This design was run with a modified .lib file in place of the original IHP SG13G2 PDK's. Gate delays, capacitances and power were changed (see the excerpt below), so these are not the results of the original IHP SG13G2. The PDK's .lef, .gds and wire RC files are unchanged.

<file path="src/rtl/sg32_isa_pkg.sv">
// -----------------------------------------------------------------------------
// sg32_isa_pkg
// Shared SG32 instruction-set constants: class codes, immediate-slot modes,
// instruction field positions and the immediate width.
// -----------------------------------------------------------------------------
package sg32_isa_pkg;

    localparam int INSTR_W     = 32;
    localparam int IMM_W       = 12;

    // field positions within the 32-bit instruction word
    localparam int CLS_LSB     = 0;
    localparam int CLS_W       = 2;
    localparam int MODE_LSB    = 2;
    localparam int MODE_W      = 2;
    localparam int OPC_LSB     = 4;
    localparam int OPC_W       = 6;
    localparam int F1_LSB      = 10;
    localparam int F2_LSB      = 15;
    localparam int F3_LSB      = 20;
    localparam int REG_FIELD_W = 5;
    localparam int IMM_LSB     = 20;

    typedef enum logic [1:0] {
        CLS_ALU  = 2'b00,
        CLS_RAM  = 2'b01,
        CLS_COND = 2'b10,
        CLS_EXT  = 2'b11
    } cls_e;

    // which operand slot carries the immediate
    typedef enum logic [1:0] {
        IMM_NONE = 2'b00,
        IMM_A    = 2'b01,
        IMM_B    = 2'b10,
        IMM_C    = 2'b11
    } imm_mode_e;

endpackage

</file>
<file path="src/rtl/decode_fields.sv">
// -----------------------------------------------------------------------------
// decode_fields
// Purely combinational SG32 field decode.
//
// Parameters: XLEN (immediate width), NREG (register count, power of 2),
//             IMM_SIGNED (1 = sign-extend immediate, 0 = zero-extend)
// Ports:
//   instr                               instruction word
//   alu_en/ram_en/cond_en/ext_en        one-hot class
//   opcode, imm_mode                    raw opcode and immediate-slot mode
//   a_en/b_en/c_en                      one-hot register enables (0 for imm/ext)
//   a_imm/b_imm/c_imm                   slot carries the immediate
//   imm                                 extended immediate, always driven
// -----------------------------------------------------------------------------
module decode_fields
    import sg32_isa_pkg::*;
#(
    parameter int XLEN       = 32,
    parameter int NREG       = 32,
    parameter int IMM_SIGNED = 1
) (
    input  logic [INSTR_W-1:0] instr,
    output logic               alu_en,
    output logic               ram_en,
    output logic               cond_en,
    output logic               ext_en,
    output logic [OPC_W-1:0]   opcode,
    output logic [MODE_W-1:0]  imm_mode,
    output logic [NREG-1:0]    a_en,
    output logic [NREG-1:0]    b_en,
    output logic [NREG-1:0]    c_en,
    output logic               a_imm,
    output logic               b_imm,
    output logic               c_imm,
    output logic [XLEN-1:0]    imm
);

    localparam int RW = (NREG > 1) ? $clog2(NREG) : 1;

    // only the low RW bits of a register field select a register
    function automatic logic [NREG-1:0] onehot(input logic [RW-1:0] idx);
        logic [NREG-1:0] v;
        v      = '0;
        v[idx] = 1'b1;
        return v;
    endfunction

    cls_e             cls;
    logic [RW-1:0]    f1;
    logic [RW-1:0]    f2;
    logic [RW-1:0]    f3;
    logic [IMM_W-1:0] imm12;
    logic             unused_instr;

    assign cls          = cls_e'(instr[CLS_LSB +: CLS_W]);
    assign f1           = instr[F1_LSB +: RW];
    assign f2           = instr[F2_LSB +: RW];
    assign f3           = instr[F3_LSB +: RW];
    assign imm12        = instr[IMM_LSB +: IMM_W];
    assign opcode       = instr[OPC_LSB +: OPC_W];
    assign imm_mode     = instr[MODE_LSB +: MODE_W];
    assign unused_instr = ^instr;

    assign alu_en  = (cls == CLS_ALU);
    assign ram_en  = (cls == CLS_RAM);
    assign cond_en = (cls == CLS_COND);
    assign ext_en  = (cls == CLS_EXT);

    generate
        if (IMM_SIGNED != 0) begin : g_sext
            assign imm = XLEN'($signed(imm12));
        end else begin : g_zext
            assign imm = XLEN'(imm12);
        end
    endgenerate

    // register fields fill the non-immediate slots in A, B, C order
    always_comb begin
        a_en  = '0;
        b_en  = '0;
        c_en  = '0;
        a_imm = 1'b0;
        b_imm = 1'b0;
        c_imm = 1'b0;
        case (imm_mode_e'(imm_mode))
            IMM_NONE: begin
                a_en = onehot(f1);
                b_en = onehot(f2);
                c_en = onehot(f3);
            end
            IMM_A: begin
                a_imm = 1'b1;
                b_en  = onehot(f1);
                c_en  = onehot(f2);
            end
            IMM_B: begin
                a_en  = onehot(f1);
                b_imm = 1'b1;
                c_en  = onehot(f2);
            end
            default: begin
                a_en  = onehot(f1);
                b_en  = onehot(f2);
                c_imm = 1'b1;
            end
        endcase
        // extension-class words carry no register operands at all
        if (cls == CLS_EXT) begin
            a_en  = '0;
            b_en  = '0;
            c_en  = '0;
            a_imm = 1'b0;
            b_imm = 1'b0;
            c_imm = 1'b0;
        end
    end

endmodule

</file>
<file path="src/rtl/decode_stage.sv">
// -----------------------------------------------------------------------------
// decode_stage
// One-deep registered decode stage with valid/ready handshake and an optional
// register scoreboard interlock (compile with DECODE_SCOREBOARD_EN to enable).
//
// Parameters: XLEN, NREG, IMM_SIGNED (see decode_fields)
// Ports:
//   clk, rst                      clock, synchronous active-high reset
//   in_valid/in_instr/in_ready    instruction input handshake
//   out_valid/out_ready           decoded bundle handshake
//   out_*                         registered decoded bundle
//   wb_valid/wb_reg               writeback retiring a register
//   flush                         discard the held bundle
//   sb_busy                       pending-write bits (0 without scoreboard)
// -----------------------------------------------------------------------------
module decode_stage
    import sg32_isa_pkg::*;
#(
    parameter int XLEN       = 32,
    parameter int NREG       = 32,
    parameter int IMM_SIGNED = 1
) (
    input  logic               clk,
    input  logic               rst,
    input  logic               in_valid,
    input  logic [31:0]        in_instr,
    output logic               in_ready,
    output logic               out_valid,
    input  logic               out_ready,
    output logic               out_alu_en,
    output logic               out_ram_en,
    output logic               out_cond_en,
    output logic               out_ext_en,
    output logic [5:0]         out_opcode,
    output logic [1:0]         out_imm_mode,
    output logic [NREG-1:0]    out_a_en,
    output logic [NREG-1:0]    out_b_en,
    output logic [NREG-1:0]    out_c_en,
    output logic               out_a_imm,
    output logic               out_b_imm,
    output logic               out_c_imm,
    output logic [XLEN-1:0]    out_imm,
    input  logic               wb_valid,
    input  logic [4:0]         wb_reg,
    input  logic               flush,
    output logic [NREG-1:0]    sb_busy
);

    localparam int RW = (NREG > 1) ? $clog2(NREG) : 1;

    logic            dec_alu_en;
    logic            dec_ram_en;
    logic            dec_cond_en;
    logic            dec_ext_en;
    logic [5:0]      dec_opcode;
    logic [1:0]      dec_imm_mode;
    logic [NREG-1:0] dec_a_en;
    logic [NREG-1:0] dec_b_en;
    logic [NREG-1:0] dec_c_en;
    logic            dec_a_imm;
    logic            dec_b_imm;
    logic            dec_c_imm;
    logic [XLEN-1:0] dec_imm;
    logic            hazard;
    logic            accept;

    decode_fields #(
        .XLEN       (XLEN),
        .NREG       (NREG),
        .IMM_SIGNED (IMM_SIGNED)
    ) u_fields (
        .instr    (in_instr),
        .alu_en   (dec_alu_en),
        .ram_en   (dec_ram_en),
        .cond_en  (dec_cond_en),
        .ext_en   (dec_ext_en),
        .opcode   (dec_opcode),
        .imm_mode (dec_imm_mode),
        .a_en     (dec_a_en),
        .b_en     (dec_b_en),
        .c_en     (dec_c_en),
        .a_imm    (dec_a_imm),
        .b_imm    (dec_b_imm),
        .c_imm    (dec_c_imm),
        .imm      (dec_imm)
    );

    assign in_ready = !rst && !flush && !hazard && (!out_valid || out_ready);
    assign accept   = in_valid && in_ready;

`ifdef DECODE_SCOREBOARD_EN
    logic [NREG-1:0] sb_q;
    logic [NREG-1:0] sb_next;
    logic [RW-1:0]   wb_idx;
    logic            unused_wb;

    assign wb_idx    = wb_reg[RW-1:0];
    assign unused_wb = ^wb_reg;
    assign sb_busy   = sb_q;

    // imm and ext slots decode to all-zero enables, so they never match
    assign hazard = in_valid && (|((dec_a_en | dec_b_en) & sb_q));

    // the set is applied last so a same-cycle set and clear leaves it set
    always_comb begin
        sb_next = sb_q;
        if (wb_valid) begin
            sb_next[wb_idx] = 1'b0;
        end
        if (flush && out_valid) begin
            sb_next = sb_next & ~out_c_en;
        end
        if (accept) begin
            sb_next = sb_next | dec_c_en;
        end
    end

    always_ff @(posedge clk) begin
        if (rst) begin
            sb_q <= '0;
        end else begin
            sb_q <= sb_next;
        end
    end
`else
    logic unused_wb;

    assign unused_wb = wb_valid ^ (^wb_reg);
    assign hazard    = 1'b0;
    assign sb_busy   = '0;
`endif

    // bundle fields only change on a load; flush and drain just drop valid
    always_ff @(posedge clk) begin
        if (rst) begin
            out_valid    <= 1'b0;
            out_alu_en   <= 1'b0;
            out_ram_en   <= 1'b0;
            out_cond_en  <= 1'b0;
            out_ext_en   <= 1'b0;
            out_opcode   <= '0;
            out_imm_mode <= '0;
            out_a_en     <= '0;
            out_b_en     <= '0;
            out_c_en     <= '0;
            out_a_imm    <= 1'b0;
            out_b_imm    <= 1'b0;
            out_c_imm    <= 1'b0;
            out_imm      <= '0;
        end else if (flush) begin
            out_valid <= 1'b0;
        end else if (accept) begin
            out_valid    <= 1'b1;
            out_alu_en   <= dec_alu_en;
            out_ram_en   <= dec_ram_en;
            out_cond_en  <= dec_cond_en;
            out_ext_en   <= dec_ext_en;
            out_opcode   <= dec_opcode;
            out_imm_mode <= dec_imm_mode;
            out_a_en     <= dec_a_en;
            out_b_en     <= dec_b_en;
            out_c_en     <= dec_c_en;
            out_a_imm    <= dec_a_imm;
            out_b_imm    <= dec_b_imm;
            out_c_imm    <= dec_c_imm;
            out_imm      <= dec_imm;
        end else if (out_ready) begin
            out_valid <= 1'b0;
        end
    end

endmodule

</file>
<file path="config.mk">
export PLATFORM = ihp-sg13g2
export DESIGN_NAME = decode_stage
export DESIGN_NICKNAME = d
export VERILOG_FILES = /design/src/rtl/sg32_isa_pkg.sv /design/src/rtl/decode_fields.sv /design/src/rtl/decode_stage.sv
export SDC_FILE = /design/constraint.sdc
export NUM_CORES = 1
export LEC_CHECK = 0
export BUFFER_PORTS_ARGS = -buffer_cell sg13g2_buf_2
export CAP_MARGIN = 20
export CORE_ASPECT_RATIO = 1.25
export CORE_MARGIN = 17
export CORE_UTILIZATION = 25
export DETAILED_ROUTE_END_ITERATION = 8
export LIB_FILES = /design/modified/sg13g2_stdcell_typ_1p20V_25C.lib
export RECOVER_POWER = 25
export SLEW_MARGIN = 10
export SYNTH_ARGS = -nofsm -noshare
export SYNTH_HDL_FRONTEND = slang
export SYNTH_HIERARCHICAL = 1
export SYNTH_SLANG_ARGS = --single-unit
</file>
<file path="constraint.sdc">
create_clock -name clk -period 1.1 [get_ports clk]
set_input_delay 0.22 -clock clk [delete_from_list [all_inputs] [get_ports clk]]
set_output_delay 0.22 -clock clk [all_outputs]
set_load 0.02 [all_outputs]
</file>
<file path="ihp-sg13g2_excerpts/config.mk">
# Some lines of ihp-sg13g2/config.mk
# The design's config.mk overrides what is set with ?=.
export DONT_USE_CELLS += \
sg13g2_lgcp_1 \
sg13g2_sighold \
sg13g2_slgcp_1 \
sg13g2_dfrbp_2
export MIN_ROUTING_LAYER    ?= Metal2
export MAX_ROUTING_LAYER    ?= Metal5
</file>
<file path="ihp-sg13g2_excerpts/tech.lef">
# Some lines of ihp-sg13g2/lef/sg13g2_tech.lef
LAYER Metal1
  TYPE ROUTING ;
  DIRECTION HORIZONTAL ;
  PITCH 0.42 ;
  WIDTH 0.16 ;
END Metal1
LAYER Metal2
  TYPE ROUTING ;
  DIRECTION VERTICAL ;
  PITCH 0.48 ;
  WIDTH 0.20 ;
END Metal2
LAYER Metal3
  TYPE ROUTING ;
  DIRECTION HORIZONTAL ;
  PITCH 0.42 ;
  WIDTH 0.20 ;
END Metal3
LAYER Metal4
  TYPE ROUTING ;
  DIRECTION VERTICAL ;
  PITCH 0.48 ;
  WIDTH 0.20 ;
END Metal4
LAYER Metal5
  TYPE ROUTING ;
  DIRECTION HORIZONTAL ;
  PITCH 0.42 ;
  WIDTH 0.20 ;
END Metal5
# Some lines of ihp-sg13g2/lef/sg13g2_stdcell.lef
SITE CoreSite
  CLASS CORE ;
  SIZE 0.48 BY 3.78 ;
END CoreSite
</file>
<file path="ihp-sg13g2_excerpts/setRC.tcl">
# Some lines of ihp-sg13g2/setRC.tcl
# kohm/um and pF/um, for estimates until the routed wires are extracted.
set_layer_rc -layer Metal2 -resistance 2.53519E-03 -capacitance 1.69121E-04
set_layer_rc -layer Metal3 -resistance 1.54329E-03 -capacitance 1.82832E-04
set_layer_rc -layer Metal4 -resistance 6.31424E-04 -capacitance 1.66454E-04
set_layer_rc -layer Metal5 -resistance 6.84051E-04 -capacitance 8.57431E-05
set_wire_rc -signal -resistance 2.07259E-03 -capacitance 1.73072E-04
set_wire_rc -clock -resistance 2.48603E-03 -capacitance 1.44812E-04
</file>
<file path="ihp-sg13g2_excerpts/modified/cells.lib">
/* Modified .lib (not the original IHP SG13G2 values) */
/* Excerpt of the modified library that the flow read. Cells: for some kinds of gate, the type with
   the most instances after synthesis of run 1. Some cells of the worst setup path after layout of
   run 1 are included. Some of that path's arcs have their delay table, with only the index points
   near the path's slews and loads. Further tables are examples, with their first few index points
   only. Everything else is left out. */
/* /design/modified/sg13g2_stdcell_typ_1p20V_25C.lib (modified) */
library (sg13g2_stdcell_typ_1p20V_25C) {
  delay_model : table_lookup;
  capacitive_load_unit (1,pf);
  leakage_power_unit : "1pW";
  time_unit : "1ns";
  voltage_unit : "1V";
  input_threshold_pct_fall : 50;
  input_threshold_pct_rise : 50;
  nom_voltage : 1.2;
  output_threshold_pct_fall : 50;
  output_threshold_pct_rise : 50;
  slew_lower_threshold_pct_fall : 20;
  slew_lower_threshold_pct_rise : 20;
  slew_upper_threshold_pct_fall : 80;
  slew_upper_threshold_pct_rise : 80;
  power_lut_template (POWER_7x7ds1) {
    variable_1 : input_transition_time;
    variable_2 : total_output_net_capacitance;
  }
  lu_table_template (TIMING_DELAY_7x7ds1) {
    variable_1 : input_net_transition;
    variable_2 : total_output_net_capacitance;
  }
  power_lut_template (passive_POWER_7x1ds1) {
    variable_1 : input_transition_time;
  }
  cell (sg13g2_a22oi_1) {
    area : 10.8486;
    cell_leakage_power : 169.415;
    pin (Y) {
      direction : "output";
      function : "!((A1*A2)+(B1*B2))";
      timing () {
        related_pin : "A1";
        timing_sense : negative_unate;
        timing_type : combinational;
        cell_rise (TIMING_DELAY_7x7ds1) {
          index_1 ("0.0186, 0.0966, 0.174");
          index_2 ("0.001, 0.0234");
          values ( \
            "0.0567791, 0.194827", \
            "0.0861294, 0.229799", \
            "0.103583, 0.258908" \
          );
        }
      }
    }
    pin (A1) {
      direction : "input";
      capacitance : 0.00372433;
    }
    pin (A2) {
      direction : "input";
      capacitance : 0.00371483;
    }
    pin (B1) {
      direction : "input";
      capacitance : 0.00364544;
    }
    pin (B2) {
      direction : "input";
      capacitance : 0.00361847;
    }
  }
  cell (sg13g2_and2_1) {
    area : 9.072;
    cell_leakage_power : 293.109;
    pin (X) {
      direction : "output";
      function : "(A*B)";
      timing () {
        related_pin : "A";
        timing_sense : positive_unate;
        timing_type : combinational;
        cell_rise (TIMING_DELAY_7x7ds1) {
          index_1 ("0.0186, 0.0966, 0.174");
          index_2 ("0.001, 0.0234, 0.039");
          values ( \
            "0.0861867, 0.175607, 0.232421", \
            "0.128033, 0.218719, 0.275434", \
            "0.155494, 0.247254, 0.304262" \
          );
        }
      }
    }
    pin (A) {
      direction : "input";
      capacitance : 0.00343246;
    }
    pin (B) {
      direction : "input";
      capacitance : 0.00342376;
    }
  }
  cell (sg13g2_buf_1) {
    area : 7.2576;
    cell_leakage_power : 155.547;
    pin (X) {
      direction : "output";
      function : "A";
    }
    pin (A) {
      direction : "input";
      capacitance : 0.00224076;
    }
  }
  cell (sg13g2_buf_2) {
    area : 9.072;
    pin (X) {
      direction : "output";
      function : "A";
      timing () {
        related_pin : "A";
        timing_sense : positive_unate;
        timing_type : combinational;
        cell_rise (TIMING_DELAY_7x7ds1) {
          index_1 ("0.0186, 0.0966, 0.174");
          index_2 ("0.001, 0.0468");
          values ( \
            "0.0706461, 0.159015", \
            "0.117821, 0.207551", \
            "0.148344, 0.239941" \
          );
        }
        cell_fall (TIMING_DELAY_7x7ds1) {
          index_1 ("0.0186, 0.0966");
          index_2 ("0.001, 0.0468");
          values ( \
            "0.0769201, 0.154436", \
            "0.122634, 0.201788" \
          );
        }
      }
    }
    pin (A) {
      direction : "input";
      capacitance : 0.00259307;
    }
  }
  cell (sg13g2_dfrbpq_1) {
    area : 48.9888;
    cell_leakage_power : 801.51;
    pin (Q) {
      direction : "output";
      function : "IQ";
    }
    pin (CLK) {
      direction : "input";
      capacitance : 0.00387755;
      internal_power () {
        rise_power (passive_POWER_7x1ds1) {
          index_1 ("0.0186, 0.0966, 0.174");
          values ( \
            "0.0182272, 0.0175898, 0.0176334" \
          );
        }
      }
    }
    pin (D) {
      direction : "input";
      capacitance : 0.00198747;
    }
    pin (RESET_B) {
      direction : "input";
      capacitance : 0.00712132;
    }
    ff (IQ,IQN) {
      clear : "RESET_B'";
      clocked_on : "CLK";
      next_state : "D";
    }
  }
  cell (sg13g2_dfrbpq_2) {
    area : 50.8032;
    pin (Q) {
      direction : "output";
      function : "IQ";
      timing () {
        related_pin : "CLK";
        timing_sense : non_unate;
        timing_type : rising_edge;
        cell_rise (TIMING_DELAY_7x7ds1) {
          index_1 ("0.0186, 0.0966, 0.174");
          index_2 ("0.001, 0.0468, 0.078");
          values ( \
            "0.204324, 0.291879, 0.345021", \
            "0.250134, 0.337678, 0.390779", \
            "0.281472, 0.368996, 0.422048" \
          );
        }
      }
    }
    pin (CLK) {
      direction : "input";
      capacitance : 0.00389068;
    }
    pin (D) {
      direction : "input";
      capacitance : 0.00199259;
    }
    pin (RESET_B) {
      direction : "input";
      capacitance : 0.00718301;
    }
    ff (IQ,IQN) {
      clear : "RESET_B'";
      clocked_on : "CLK";
      next_state : "D";
    }
  }
  cell (sg13g2_inv_1) {
    area : 5.4432;
    cell_leakage_power : 85.0543;
    pin (Y) {
      direction : "output";
      function : "!(A)";
      timing () {
        related_pin : "A";
        timing_sense : negative_unate;
        timing_type : combinational;
        cell_rise (TIMING_DELAY_7x7ds1) {
          index_1 ("0.0186, 0.0966, 0.174");
          index_2 ("0.001, 0.0234, 0.039");
          values ( \
            "0.0191252, 0.0789541, 0.119167", \
            "0.0370451, 0.118462, 0.160278", \
            "0.0459971, 0.149758, 0.19645" \
          );
        }
      }
    }
    pin (A) {
      direction : "input";
      capacitance : 0.00352696;
    }
  }
  cell (sg13g2_mux2_1) {
    area : 18.144;
    cell_leakage_power : 490.215;
    pin (X) {
      direction : "output";
      function : "(!S*A0)+(S*A1)";
      timing () {
        related_pin : "A0";
        timing_sense : positive_unate;
        timing_type : combinational;
        cell_rise (TIMING_DELAY_7x7ds1) {
          index_1 ("0.0186, 0.0966, 0.174");
          index_2 ("0.001, 0.0234, 0.039");
          values ( \
            "0.0660981, 0.125182, 0.16232", \
            "0.0958103, 0.155173, 0.192392", \
            "0.116029, 0.176139, 0.213477" \
          );
        }
      }
      internal_power () {
        related_pin : "S";
        rise_power (POWER_7x7ds1) {
          index_1 ("0.0186, 0.0966");
          index_2 ("0.001, 0.0234");
          values ( \
            "0.0160659, 0.0167395", \
            "0.0159042, 0.0165437" \
          );
        }
      }
    }
    pin (A0) {
      direction : "input";
      capacitance : 0.00286397;
    }
    pin (A1) {
      direction : "input";
      capacitance : 0.00297115;
    }
    pin (S) {
      direction : "input";
      capacitance : 0.00520182;
    }
  }
  cell (sg13g2_nand2_1) {
    area : 7.2576;
    cell_leakage_power : 103.994;
    pin (Y) {
      direction : "output";
      function : "!(A*B)";
      timing () {
        related_pin : "A";
        timing_sense : negative_unate;
        timing_type : combinational;
        cell_rise (TIMING_DELAY_7x7ds1) {
          index_1 ("0.0186, 0.0966");
          index_2 ("0.001, 0.0234");
          values ( \
            "0.0258985, 0.0990207", \
            "0.0498244, 0.147645" \
          );
        }
      }
    }
    pin (A) {
      direction : "input";
      capacitance : 0.00328996;
    }
    pin (B) {
      direction : "input";
      capacitance : 0.00339506;
    }
  }
  cell (sg13g2_nor2b_1) {
    area : 9.072;
    cell_leakage_power : 195.387;
    pin (Y) {
      direction : "output";
      function : "!(A+!B_N)";
      internal_power () {
        related_pin : "B_N";
        rise_power (POWER_7x7ds1) {
          index_1 ("0.0186, 0.0966, 0.174");
          index_2 ("0.001, 0.0234, 0.039");
          values ( \
            "0.00698534, 0.00725312, 0.007234", \
            "0.00682584, 0.00716859, 0.00731858", \
            "0.00677245, 0.00708726, 0.00709819" \
          );
        }
      }
    }
    pin (A) {
      direction : "input";
      capacitance : 0.00286501;
    }
    pin (B_N) {
      direction : "input";
      capacitance : 0.00222061;
    }
  }
  cell (sg13g2_nor2b_2) {
    area : 12.7008;
    pin (Y) {
      direction : "output";
      function : "!(A+!B_N)";
      timing () {
        related_pin : "B_N";
        timing_sense : positive_unate;
        timing_type : combinational;
        cell_rise (TIMING_DELAY_7x7ds1) {
          index_1 ("0.0186, 0.0966");
          index_2 ("0.001, 0.0468");
          values ( \
            "0.0565613, 0.154067", \
            "0.0839405, 0.181531" \
          );
        }
      }
    }
    pin (A) {
      direction : "input";
      capacitance : 0.00555822;
    }
    pin (B_N) {
      direction : "input";
      capacitance : 0.00262686;
    }
  }
  cell (sg13g2_o21ai_1) {
    area : 9.072;
    cell_leakage_power : 196.292;
    pin (Y) {
      direction : "output";
      function : "!((A1+A2)*B1)";
      timing () {
        related_pin : "A1";
        timing_sense : negative_unate;
        timing_type : combinational;
        cell_rise (TIMING_DELAY_7x7ds1) {
          index_1 ("0.0186, 0.0966");
          index_2 ("0.001, 0.0234");
          values ( \
            "0.0634994, 0.212446", \
            "0.0905809, 0.24323" \
          );
        }
      }
    }
    pin (A1) {
      direction : "input";
      capacitance : 0.00370871;
    }
    pin (A2) {
      direction : "input";
      capacitance : 0.00367466;
    }
    pin (B1) {
      direction : "input";
      capacitance : 0.00353059;
    }
  }
  cell (sg13g2_or2_1) {
    area : 9.072;
    cell_leakage_power : 175.789;
    pin (X) {
      direction : "output";
      function : "(A+B)";
      timing () {
        related_pin : "A";
        timing_sense : positive_unate;
        timing_type : combinational;
        cell_rise (TIMING_DELAY_7x7ds1) {
          index_1 ("0.0186, 0.0966");
          index_2 ("0.001, 0.0234");
          values ( \
            "0.040584, 0.0880855", \
            "0.0673419, 0.11522" \
          );
        }
      }
    }
    pin (A) {
      direction : "input";
      capacitance : 0.00271563;
    }
    pin (B) {
      direction : "input";
      capacitance : 0.00252683;
    }
  }
  cell (sg13g2_tiehi) {
    area : 7.2576;
    cell_leakage_power : 91.1638;
    pin (L_HI) {
      direction : "output";
      function : "1";
    }
  }
  cell (sg13g2_xnor2_1) {
    area : 14.5152;
    cell_leakage_power : 276.569;
    pin (Y) {
      direction : "output";
      function : "!(A^B)";
      timing () {
        related_pin : "A";
        timing_sense : non_unate;
        timing_type : combinational;
        cell_rise (TIMING_DELAY_7x7ds1) {
          index_1 ("0.0186, 0.0966");
          index_2 ("0.001, 0.0234");
          values ( \
            "0.070171, 0.240475", \
            "0.1057, 0.281972" \
          );
        }
      }
    }
    pin (A) {
      direction : "input";
      capacitance : 0.00579044;
    }
    pin (B) {
      direction : "input";
      capacitance : 0.00524096;
    }
  }
}
</file>
(results with the modified .lib)
==> Cells and area after synthesis of run 1, for the excerpt's cell types <==
{ "synth_cells_by_type": {"columns": ["lib_cell", "n", "total_area_um2"], "rows": [
  ["nor2b_1", 152, 1378.9],
  ["dfrbpq_1", 144, 7054.4],
  ["mux2_1", 143, 2594.6],
  ["buf_1", 93, 675.0],
  ["nand2_1", 61, 442.7],
  ["o21ai_1", 60, 544.3],
  ["inv_1", 15, 81.6],
  ["or2_1", 8, 72.6],
  ["a22oi_1", 4, 43.4],
  ["and2_1", 2, 18.1],
  ["xnor2_1", 1, 14.5],
  ["buf_2", 1, 9.1],
  ["tiehi", 1, 7.3],
  ["other types (17)", 114, 1237.4],
  ["all cells", 799, 14173.9]
]} }

==> Cell delays on the worst setup path of the routed design of run 1 <==
With extracted wires. A load is pins plus wire; the timer also models wire resistance, so a delay can differ from the table's value at that load.
{ "layout_path_start": {"kind": "reg-to-output", "launch_clock_arrival_ns": 0.4792} }
{ "layout_path_arcs": {"columns": ["lib_cell", "arc", "edge_in_out", "wire_delay_in_ns", "input_slew_ns", "output_load_pF", "arc_delay_ns"], "rows": [
  ["dfrbpq_2", "CLK to Q", "rise to rise", 0.0000, 0.0350, 0.0100, 0.2312],
  ["nor2b_2", "B_N to Y", "rise to rise", 0.0000, 0.0425, 0.0121, 0.0886],
  ["buf_2", "A to X", "rise to rise", 0.0001, 0.0487, 0.0082, 0.1027],
  ["nor2b_1", "A to Y", "rise to fall", 0.0001, 0.0368, 0.0046, 0.0260],
  ["buf_2", "A to X", "fall to fall", 0.0001, 0.0204, 0.0258, 0.1195]
]} }
{ "layout_capture": {"arrival_ns": 1.0480, "t_required_ns": 0.8800, "path_slack_ns": -0.1680} }

(results with the modified .lib)
==> results of run 1 <==
==> where the power goes <==
part           internal [W]  total (W)  switching (W)
Clock               0.00694    0.00918        0.00224
Sequential           0.0120     0.0120      0.0000521
Combinational       0.00109    0.00172       0.000630
==> routing by layer <==
metal,wire length (um),GRT usage [%],part of all wire (%),vias to the layer above
Metal5,0,0,0,-
Metal4,675,0.0883,1.7,0
Metal3,16700,10.6,43,107
Metal1,-,-,-,3548
Metal2,21400,16.6,55,2984
==> metrics by stage <==
| stage | std cells | power [W] |
|---|---|---|
| 6_report | 1312 | 0.0229 |
| 5_1_grt | 1312 | 0.0233 |
| 2_1_floorplan | 973 | 0.0129 |
| 3_5_place_dp | 1183 | 0.0133 |
| 4_1_cts | 1276 | 0.0227 |
| 3_3_place_gp | 1181 | 0.0133 |
==> state kept, by name (all words and copies together) (netlist names), 2 cells and up <==
| register | count |
|---|---|
| out_a_en | 32 |
| out_b_en | 32 |
| out_c_en | 32 |
| out_imm | 32 |
| out_imm_mode | 2 |
| out_opcode | 6 |
==> cell usage in the layout (no fill, tap or decap), types with 6 or more instances in the layout <==
cell | netlist | routed
buf_8 | 8 | 194
nor2b_1 | 152 | 151
tiehi | 1 | 144
mux2_1 | 143 | 143
dfrbpq_2 | 0 | 141
buf_1 | 93 | 111
nand2_1 | 61 | 61
o21ai_1 | 60 | 60
buf_2 | 1 | 52
buf_16 | 0 | 48
nor2_1 | 44 | 44
tielo | 1 | 32
buf_4 | 10 | 32
dlygate4sd3_1 | 0 | 14
inv_1 | 15 | 14
nand3_1 | 12 | 12
nand2b_1 | 11 | 11
or2_1 | 8 | 8
nor4_2 | 6 | 6
==> timing repair <==
action                                  CTS  global route
hold buffers                             14             0
gates resized for setup                 274           119
hold endpoints to repair                 13             0
setup buffers                            14            37
endpoints found under the setup margin  244           285
==> kinds of logic after synthesis <==
logic type      share of synthesized area [%]
other cells                             0.102
buf+inv                                  7.81
compound gates                           4.15
xor+xnor                                0.205
simple gates                             19.7
mux                                      18.3
flops                                    49.8
==> worst max-delay path by stage <==
stage | from | end | slack, ns | depth (start not counted)
5_1_grt | out_valid$_SDFFE_PP0P_ | in_ready | -0.23 | 4
3_3_place_gp | in_instr[0] | out_b_en[5]$_SDFFE_PP0P_ | -0.31 | 8
6_report | out_valid$_SDFFE_PP0P_ | in_ready | -0.17 | 4
2_1_floorplan | in_instr[3] | out_c_en[28]$_SDFFE_PP0P_ | -0.05 | 5
3_5_place_dp | rst | out_imm[6]$_SDFFE_PP0P_ | -0.35 | 7
4_1_cts | out_valid$_SDFFE_PP0P_ | in_ready | -0.17 | 4
==> cell type report <==
cell class,count,area (um^2)
Tie cell,176,1280
Sequential cell,144,7310
Fill cell,3210,32100
Multi-Input combinational cell,525,6000
Clock buffer,65,1740
Inverter,16,90.7
Timing Repair Buffer,386,6990
==> metrics.csv, run 1 <==
stage;metric;value;unit
sta;relSlewSlack;88.7;%
floorplan;rows;69;
placed_design;dpl-instance-area;17800;um^2
route;wl_per_cell;29.5;um
setup_path;crit_top_cell;buf_2;
sta;tightest_slew;0.283;ns
global_routing;antenna_found_initial;0;
floorplan;die_w;247;um
layout;num_antenna_cells;0;
floorplan;taps;0;
synth;synth-seq-cells;144;
setup_path;path_class;reg -> out;
cts;htreeDepth;5;
cts;clk_path_buf_depth;3;
pwr;leakage;3540;nW
synth;netlist_top_cells_count;152 x nor2b_1, 144 x dfrbpq_1, 143 x mux2_1, 93 x buf_1, 61 x nand2_1;
sta;clock-skew-final;0.00689;ns
sta;timing.hold.ws;0.0265;ns
min_path;hold_path.class;in -> reg;
setup_path;path_buf_inv;2;
synth;yosys.area.top_type;dfrbpq_1;
global_routing;grt_pass1_vias;7120;
synth;synthCells;799;
placed_design;dpl.hpwl;28700;um
pwr;irDropWorstVdd;20.6;mV
setup_path;rr_endpoint;out_imm[6]$_SDFFE_PP0P_;
synth;syn_avg_cell_area;17.7;um^2
setup_path;slowest_stage;dfrbpq_2;
setup_path;crit_path_start_kind;flop;
sta;period_share;115;%
route;routed_wl;38800;um
global_routing;overflow;0;
min_path;min_path_cells;2;
setup_path;rr_startpoint;out_valid$_SDFFE_PP0P_;
sta;fin_crit;1.27;ns
placed_design;io_buffers;181;
layout;nNetsFinal;1341;
flow_run;cap_violations;0;
placed_design;place_congestion;0.568;
cts;cts_root_buffer;buf_8;
cts;clk_pin_slew;0.04;ns
setup_path;cp_top_family;flip-flops;
placed_design;pre_cts_ws;-0.353;ns
sta;slew_violations;0;
global_routing;grt_max_degree;17;
cts;cts_sinks;144;
floorplan;die-height;300;um
route;via_per_inst;5.06;
sta;drv_fanout;1;
setup_path;required;0.88;ns
layout;area_growth_syn_to_layout;65.1;%
synth;syn_area;14200;um^2
cts;cts_tree;done;
sta;timing.final.ws_setup;-0.168;ns
route;drc;0;
sta;clock.fmax;789;MHz
floorplan;boundaryPins;220;
route;drt_iter0_drc;321;
sta;finalSetupViolCount;136;
setup_path;cp_cell_sequence;nor2b_2 -> buf_2 -> nor2b_1 -> buf_2;
setup_path;r2r_slack;-0.15;ns
pwr;power_density;979;nW/um^2
synth;synth-seq-area-share;49.8;%
setup_path;cp.arrival;1.05;ns
outcome;violations;max-fanout violations, negative setup slack;
synth;yosysUniqueCellTypes;30;
sta;rsz0062_at_grt;yes;
floorplan;dieArea;74100;um^2
synth;synth_ff_type;dfrbpq_1;
cts;clk_latency;0.49;ns
layout;utilization;42.2;%
layout;postLayoutCellArea;23400;um^2
route;vias;6639;
layout;drive_gt1_share;36.8;%
global_routing;gr-usage-all-layers;6.65;%
route;first_pass_iters;4;
min_path;min_from;in_instr[22];
floorplan;initial_core_util;25.6;%
setup_path;cp_max_fo;2;
route;drtAntennaViolNets;0;
setup_path;cpPeakStageDelay;0.23;ns
min_path;holdPathEnd;out_imm[2]$_SDFFE_PP0P_;
setup_path;crit_path_end_kind;output pin;
sta;hold_viol;0;
synth;synth_top_area_share;49.8;%
outcome;status;finished, violations left;
global_routing;grt_pass1_wl;55000;um
cts;numCtsBuffers;49;
setup_path;r2r_cells;6;
synth;synth.most_common_cell;nor2b_1;
sta;fin_setup_tns;-13.47;ns
synth;yosys-top-cells-area;dfrbpq_1 50%, mux2_1 18%, nor2b_1 9.7%, buf_1 4.8%, o21ai_1 3.8%;
floorplan;core_area;55500;um^2
synth;synth_warnings;4;
Note: power is estimated with default switching activity, not from simulation.
==> run 2, diff against run 1 <==
- REMOVE_ABC_BUFFERS: not set -> 1
(results with the modified .lib)
==> run 2 against run 1 <==
The flow still finishes with violations (max-fanout violations, negative setup slack). Global-route usage about the same. Register-to-register slack gained 0.02 ns. Sequential power hardly changed. Routed wire length up 1.3%. Largest cell class unchanged.
==> metrics.csv, run 2 (same netlist as run 1, synthesis figures left out) <==
stage;metric;value;unit
route;wl_metal2;22100;um
global_routing;grt_max_degree;17;
route;drc;0;
route;wl_metal4;959;um
outcome;violations;max-fanout violations, negative setup slack;
placed_design;pre_cts_ws;-0.316;ns
floorplan;boundaryPins;220;
floorplan;dieArea;74100;um^2
route;drtAntennaViolNets;0;
placed_design;dpl-instance-area;18000;um^2
cts;clk_path_buf_depth;3;
sta;relSlewSlack;89.4;%
cts;htreeDepth;5;
setup_path;path_class;reg -> out;
layout;nNetsFinal;1349;
sta;timing.hold.ws;0.0136;ns
pwr;share_comb_of_total_power;7.7;%
layout;utilization;42.4;%
sta;slew_violations;0;
route;drt_iter0_drc;307;
floorplan;initial_core_util;25.6;%
setup_path;crit_path_start_kind;flop;
layout;num_antenna_cells;0;
pwr;swShare;12.8;%
sta;clock.fmax;788;MHz
cts;cts_tree;done;
sta;finalSetupViolCount;133;
flow_run;cap_violations;0;
floorplan;die_w;247;um
layout;area_growth_syn_to_layout;66.0;%
setup_path;cp_max_fo;2;
pwr;power_density;976;nW/um^2
route;wl_metal3;16200;um
pwr;cell_internal_pwr;0.0200;W
setup_path;required;0.88;ns
pwr;irDropWorstVdd;24.3;mV
pwr;seq_power_share;52.3;%
layout;layout.cells.most_common_list;202 x buf_8, 151 x nor2b_1, 144 x tiehi, 143 x mux2_1, 132 x dfrbpq_2;
cts;clk_latency;0.48;ns
pwr;p_clk_share;40.0;%
layout;postLayoutCellArea;23500;um^2
floorplan;core_area;55500;um^2
sta;period_share;115;%
outcome;status;finished, violations left;
global_routing;grt_pass1_vias;7178;
sta;hold_viol;0;
floorplan;die-height;300;um
min_path;hold_path.class;in -> reg;
global_routing;antenna_found_initial;0;
sta;tightest_slew;0.267;ns
layout;layout_commonest_cell;buf_8;
sta;fin_crit;1.27;ns
floorplan;taps;0;
route;wl_per_cell;29.8;um
floorplan;rows;69;
pwr;leakage;3540;nW
sta;timing.final.ws_setup;-0.170;ns
setup_path;crit_path_end_kind;output pin;
sta;drv_fanout;1;
layout;regArea;7290;um^2
pwr;p_total;0.0230;W
placed_design;place_congestion;0.549;
pwr;switchingPower;0.00294;W
cts;cts_sinks;144;
route;via_per_inst;5.20;
cts;numCtsBuffers;49;
layout;fillers;3188;
layout;drive_gt1_share;37.2;%
placed_design;io_buffers;181;
route;first_pass_iters;5;
cts;cts_root_buffer;buf_8;
route;vias;6869;
setup_path;cp.arrival;1.05;ns
route;routed_wl;39300;um
sta;clock-skew-final;0.00659;ns
global_routing;overflow;0;
global_routing;gr-usage-all-layers;6.66;%
sta;rsz0062_at_grt;yes;
placed_design;dpl.hpwl;28600;um
cts;clk_pin_slew;0.04;ns
global_routing;grt_pass1_wl;55300;um
layout;multiInputGateArea;6000;um^2
[run 2: cell count changes in the layout (fill, tap and decap cells not counted), sizes merged]
| cell | before | now |
|---|---|---|
| buf | 437 | 440 |
| dlygate4sd3 | 14 | 19 |
[run 2: worst paths after layout]
check	from	end	slack, ns	cells after the start
setup / recovery	out_valid$_SDFFE_PP0P_	in_ready	-0.17	4
hold / removal	in_instr[20]	out_imm[0]$_SDFFE_PP0P_	0.01	2
setup reg to reg	out_valid$_SDFFE_PP0P_	out_valid$_SDFFE_PP0P_	-0.13	11
hold reg to reg	out_ext_en$_SDFFE_PP0P_	out_ext_en$_SDFFE_PP0P_	0.40	2
[run 2: metrics by stage]
stage               instances  TNS, ns
finish                   1320   -11.85
global route             1320   -21.11
CTS                      1284   -14.25
detailed placement       1184   -30.44
global placement         1183   -26.95
floorplan                 861  -727.87
[run 2: area by class of cell]
class                           instances  share of cell area [%]
Sequential cell                       144                    31.0
Clock buffer                           65                    7.38
Inverter                               16                   0.378
Tie cell                              176                    5.43
Timing Repair Buffer                  394                    30.3
Multi-Input combinational cell        525                    25.5
[run 2: critical path, stage by stage (launching register included)]
cell and delay (ns):
dfrbpq_2 0.23, nor2b_2 0.06, buf_1 0.09, nor2b_1 0.05, buf_2 0.14
[run 2: power groups by stage]
stage,Sequential [W],Combinational [W],Clock [W]
2_1_floorplan,0.0121,0.00106,0
4_1_cts,0.0120,0.00161,0.00928
6_report,0.0120,0.00177,0.00919
5_1_grt,0.0120,0.00186,0.00957
3_3_place_gp,0.0120,0.00129,0
3_5_place_dp,0.0120,0.00130,0
[run 2: repair_timing]
item	4_1_cts	5_1_grt
hold buffers	19	0
cloned	0	0
gates resized for setup	234	134
setup buffers	16	38
hold endpoints to repair	22	0
setup endpoints to repair	225	277
[run 2: routing by layer]
layer / part of all wire, % / GRT usage [%] / vias to the layer above
Metal5: 0 / 0 / -
Metal4: 2.4 / 0.171 / 0
Metal3: 41 / 9.99 / 153
Metal2: 56 / 17.3 / 3158
Metal1: - / - / 3558
==> run 3, diff against run 2 <==
- PLACE_DENSITY: not set -> 0.44
- SYNTH_HIERARCHICAL: 1 -> not set
(results with the modified .lib)
==> run 3 against run 2 <==
The run still ends with max-fanout violations, negative setup slack unresolved. Combinational power down 19%. Die area down 20%. Global-route usage is 0.66 points higher. Register-to-register slack got worse by 0.09 ns. Synthesized cell count decreased by 17%. Clock power shrank 9.1%. Critical endpoint is now out_imm[28].
==> metrics.csv, run 3 <==
stage;metric;value;unit
pwr;irDropWorstVdd;32.6;mV
floorplan;rows;61;
global_routing;overflow;0;
cts;clk_pin_slew;0.04;ns
global_routing;grt_max_degree;17;
sta;rsz0062_at_grt;yes;
floorplan;initial_core_util;25.5;%
floorplan;core_area;43200;um^2
global_routing;gr-usage-all-layers;7.32;%
route;via_per_inst;5.26;
route;vias;6295;
floorplan;boundaryPins;220;
cts;clk_latency;0.49;ns
setup_path;crit_path_start_kind;flop;
cts;cts_sinks;124;
sta;period_share;122;%
sta;timing.final.ws_setup;-0.245;ns
route;wl_metal3;14800;um
setup_path;slowest_stage;dfrbpq_2;
cts;cts_tree;done;
setup_path;required;0.88;ns
layout;layout.cells.most_common_list;207 x buf_8, 149 x buf_1, 124 x tiehi, 122 x dfrbpq_2, 96 x o21ai_1;
layout;postLayoutCellArea;20900;um^2
flow_run;cap_violations;0;
sta;tightest_slew;0.380;ns
route;drtAntennaViolNets;0;
placed_design;dpl.hpwl;25100;um
sta;slew_violations;0;
synth;synth.most_common_cell;dfrbpq_1;
synth;yosysUniqueCellTypes;31;
pwr;leakage;2530;nW
min_path;hold_path.class;in -> reg;
placed_design;place_congestion;0.523;
synth;yosys.area.top_type;dfrbpq_1;
synth;yosys-top-cells-area;dfrbpq_1 55%, o21ai_1 7.9%, buf_1 6.8%, a22oi_1 6.3%, nand2_1 5.6%;
setup_path;r2r_slack;-0.22;ns
sta;finalSetupViolCount;146;
outcome;violations;max-fanout violations, negative setup slack;
synth;synth_top_area_share;55.3;%
floorplan;taps;0;
synth;synthCells;667;
setup_path;cp_max_fo;8;
layout;top_regs;out_a_en x32, out_b_en x32, out_c_en x32;
layout;layout_commonest_cell;buf_8;
global_routing;grt_pass1_wl;48500;um
sta;relSlewSlack;84.8;%
placed_design;dpl-instance-area;14500;um^2
route;wl_per_cell;28.8;um
sta;hold_viol;0;
setup_path;path_class;reg -> out;
synth;synth_warnings;1;
setup_path;cp.arrival;1.13;ns
cts;numCtsBuffers;49;
floorplan;dieArea;59500;um^2
layout;utilization;48.4;%
cts;cts_root_buffer;buf_8;
global_routing;grt_pass1_vias;6486;
layout;area_growth_syn_to_layout;90.2;%
synth;synth-seq-cells;124;
sta;drv_fanout;1;
cts;htreeDepth;5;
cts;clk_path_buf_depth;3;
floorplan;die-height;268;um
route;wl_metal4;439;um
floorplan;die_w;222;um
layout;num_antenna_cells;0;
synth;synth_ff_type;dfrbpq_1;
synth;netlist_top_cells_count;124 x dfrbpq_1, 103 x buf_1, 96 x o21ai_1, 85 x nand2_1, 64 x a22oi_1;
layout;nNetsFinal;1238;
sta;clock-skew-final;0.00578;ns
route;wl_metal2;19200;um
layout;drive_gt1_share;45.5;%
route;drt_iter0_drc;251;
sta;clock.fmax;743;MHz
pwr;power_density;957;nW/um^2
placed_design;io_buffers;181;
sta;fin_crit;1.35;ns
synth;syn_avg_cell_area;16.5;um^2
route;first_pass_iters;5;
route;drc;0;
route;routed_wl;34500;um
setup_path;crit_path_end_kind;output pin;
outcome;status;finished, violations left;
setup_path;cp_cell_sequence;buf_16 -> buf_8;
synth;syn_area;11000;um^2
synth;synth-seq-area-share;55.3;%
global_routing;antenna_found_initial;0;
setup_path;cpPeakStageDelay;0.34;ns
==> run 3: repair_timing <==
| action | CTS | global route |
|---|---|---|
| hold buffers | 15 | 0 |
| endpoints found under the hold margin | 15 | 0 |
| resized for setup | 359 | 80 |
| endpoints found under the setup margin | 250 | 267 |
| pin swaps | 82 | 18 |
| setup buffers | 36 | 81 |
==> run 3: path summary, 6_finish.rpt <==
| kind | startpoint | end | depth (start not counted) |
|---|---|---|---|
| max | out_imm[11]$_SDFFE_PP0P_ | out_imm[28] | 2 |
| min | in_instr[22] | out_imm[2]$_SDFFE_PP0P_ | 3 |
| max reg2reg | out_valid$_SDFFE_PP0P_ | out_imm[1]$_SDFFE_PP0P_ | 8 |
| min reg2reg | out_a_en[13]$_SDFFE_PP0P_ | out_a_en[13]$_SDFFE_PP0P_ | 2 |
==> run 3: power breakdown <==
group          switching, W  internal, W  total [W]
Sequential        0.0000254       0.0102     0.0102
Clock               0.00197      0.00637    0.00835
Combinational      0.000579     0.000852    0.00143
==> run 3: per-stage QoR <==
stage	hold WS, ns	setup TNS [ns]	setup WS, ns	cells	power, W
3_3_place_gp	0.331	-29.21	-0.363	1013	0.0112
6_report	0.0745	-24.99	-0.245	1197	0.0200
2_1_floorplan	0.283	-235.71	-2.21	693	0.0106
4_1_cts	0.0478	-25.65	-0.259	1117	0.0199
3_5_place_dp	0.336	-30.56	-0.388	1013	0.0112
5_1_grt	0.0506	-36.48	-0.321	1197	0.0204
==> run 3: worst max-delay path: cells and delay by family (launching register included) <==
kind,cells,cell delay [ns]
buffers and inverters,2,0.29
flip-flops,1,0.34
==> run 3: cell families after synthesis <==
| logic type | Yosys count | synth area share (%) |
|---|---|---|
| DFF | 124 | 55.3 |
| xor gates and xnor gates | 1 | 0.132 |
| and+or+nand+nor | 218 | 17.8 |
| buffers and inverters | 132 | 9.94 |
| other | 2 | 0.132 |
| AOI/OAI and AO/OA | 190 | 16.8 |
==> run 3: cell type report <==
class,count,area (um^2)
tie cells,156,1130
fillers,2440,22300
inverters,4,23.6
multi-input cells,409,4130
clock buffers,53,1560
flip-flops and latches,124,6300
repair buffers,451,7760
==> run 3: layer usage <==
| layer | GRT usage, % | vias up | part of all wire (%) |
|---|---|---|---|
| Metal5 | 0 | - | 0 |
| Metal3 | 11.8 | 89 | 43 |
| Metal4 | 0.0144 | 0 | 1.3 |
| Metal1 | - | 3303 | - |
| Metal2 | 17.9 | 2903 | 56 |
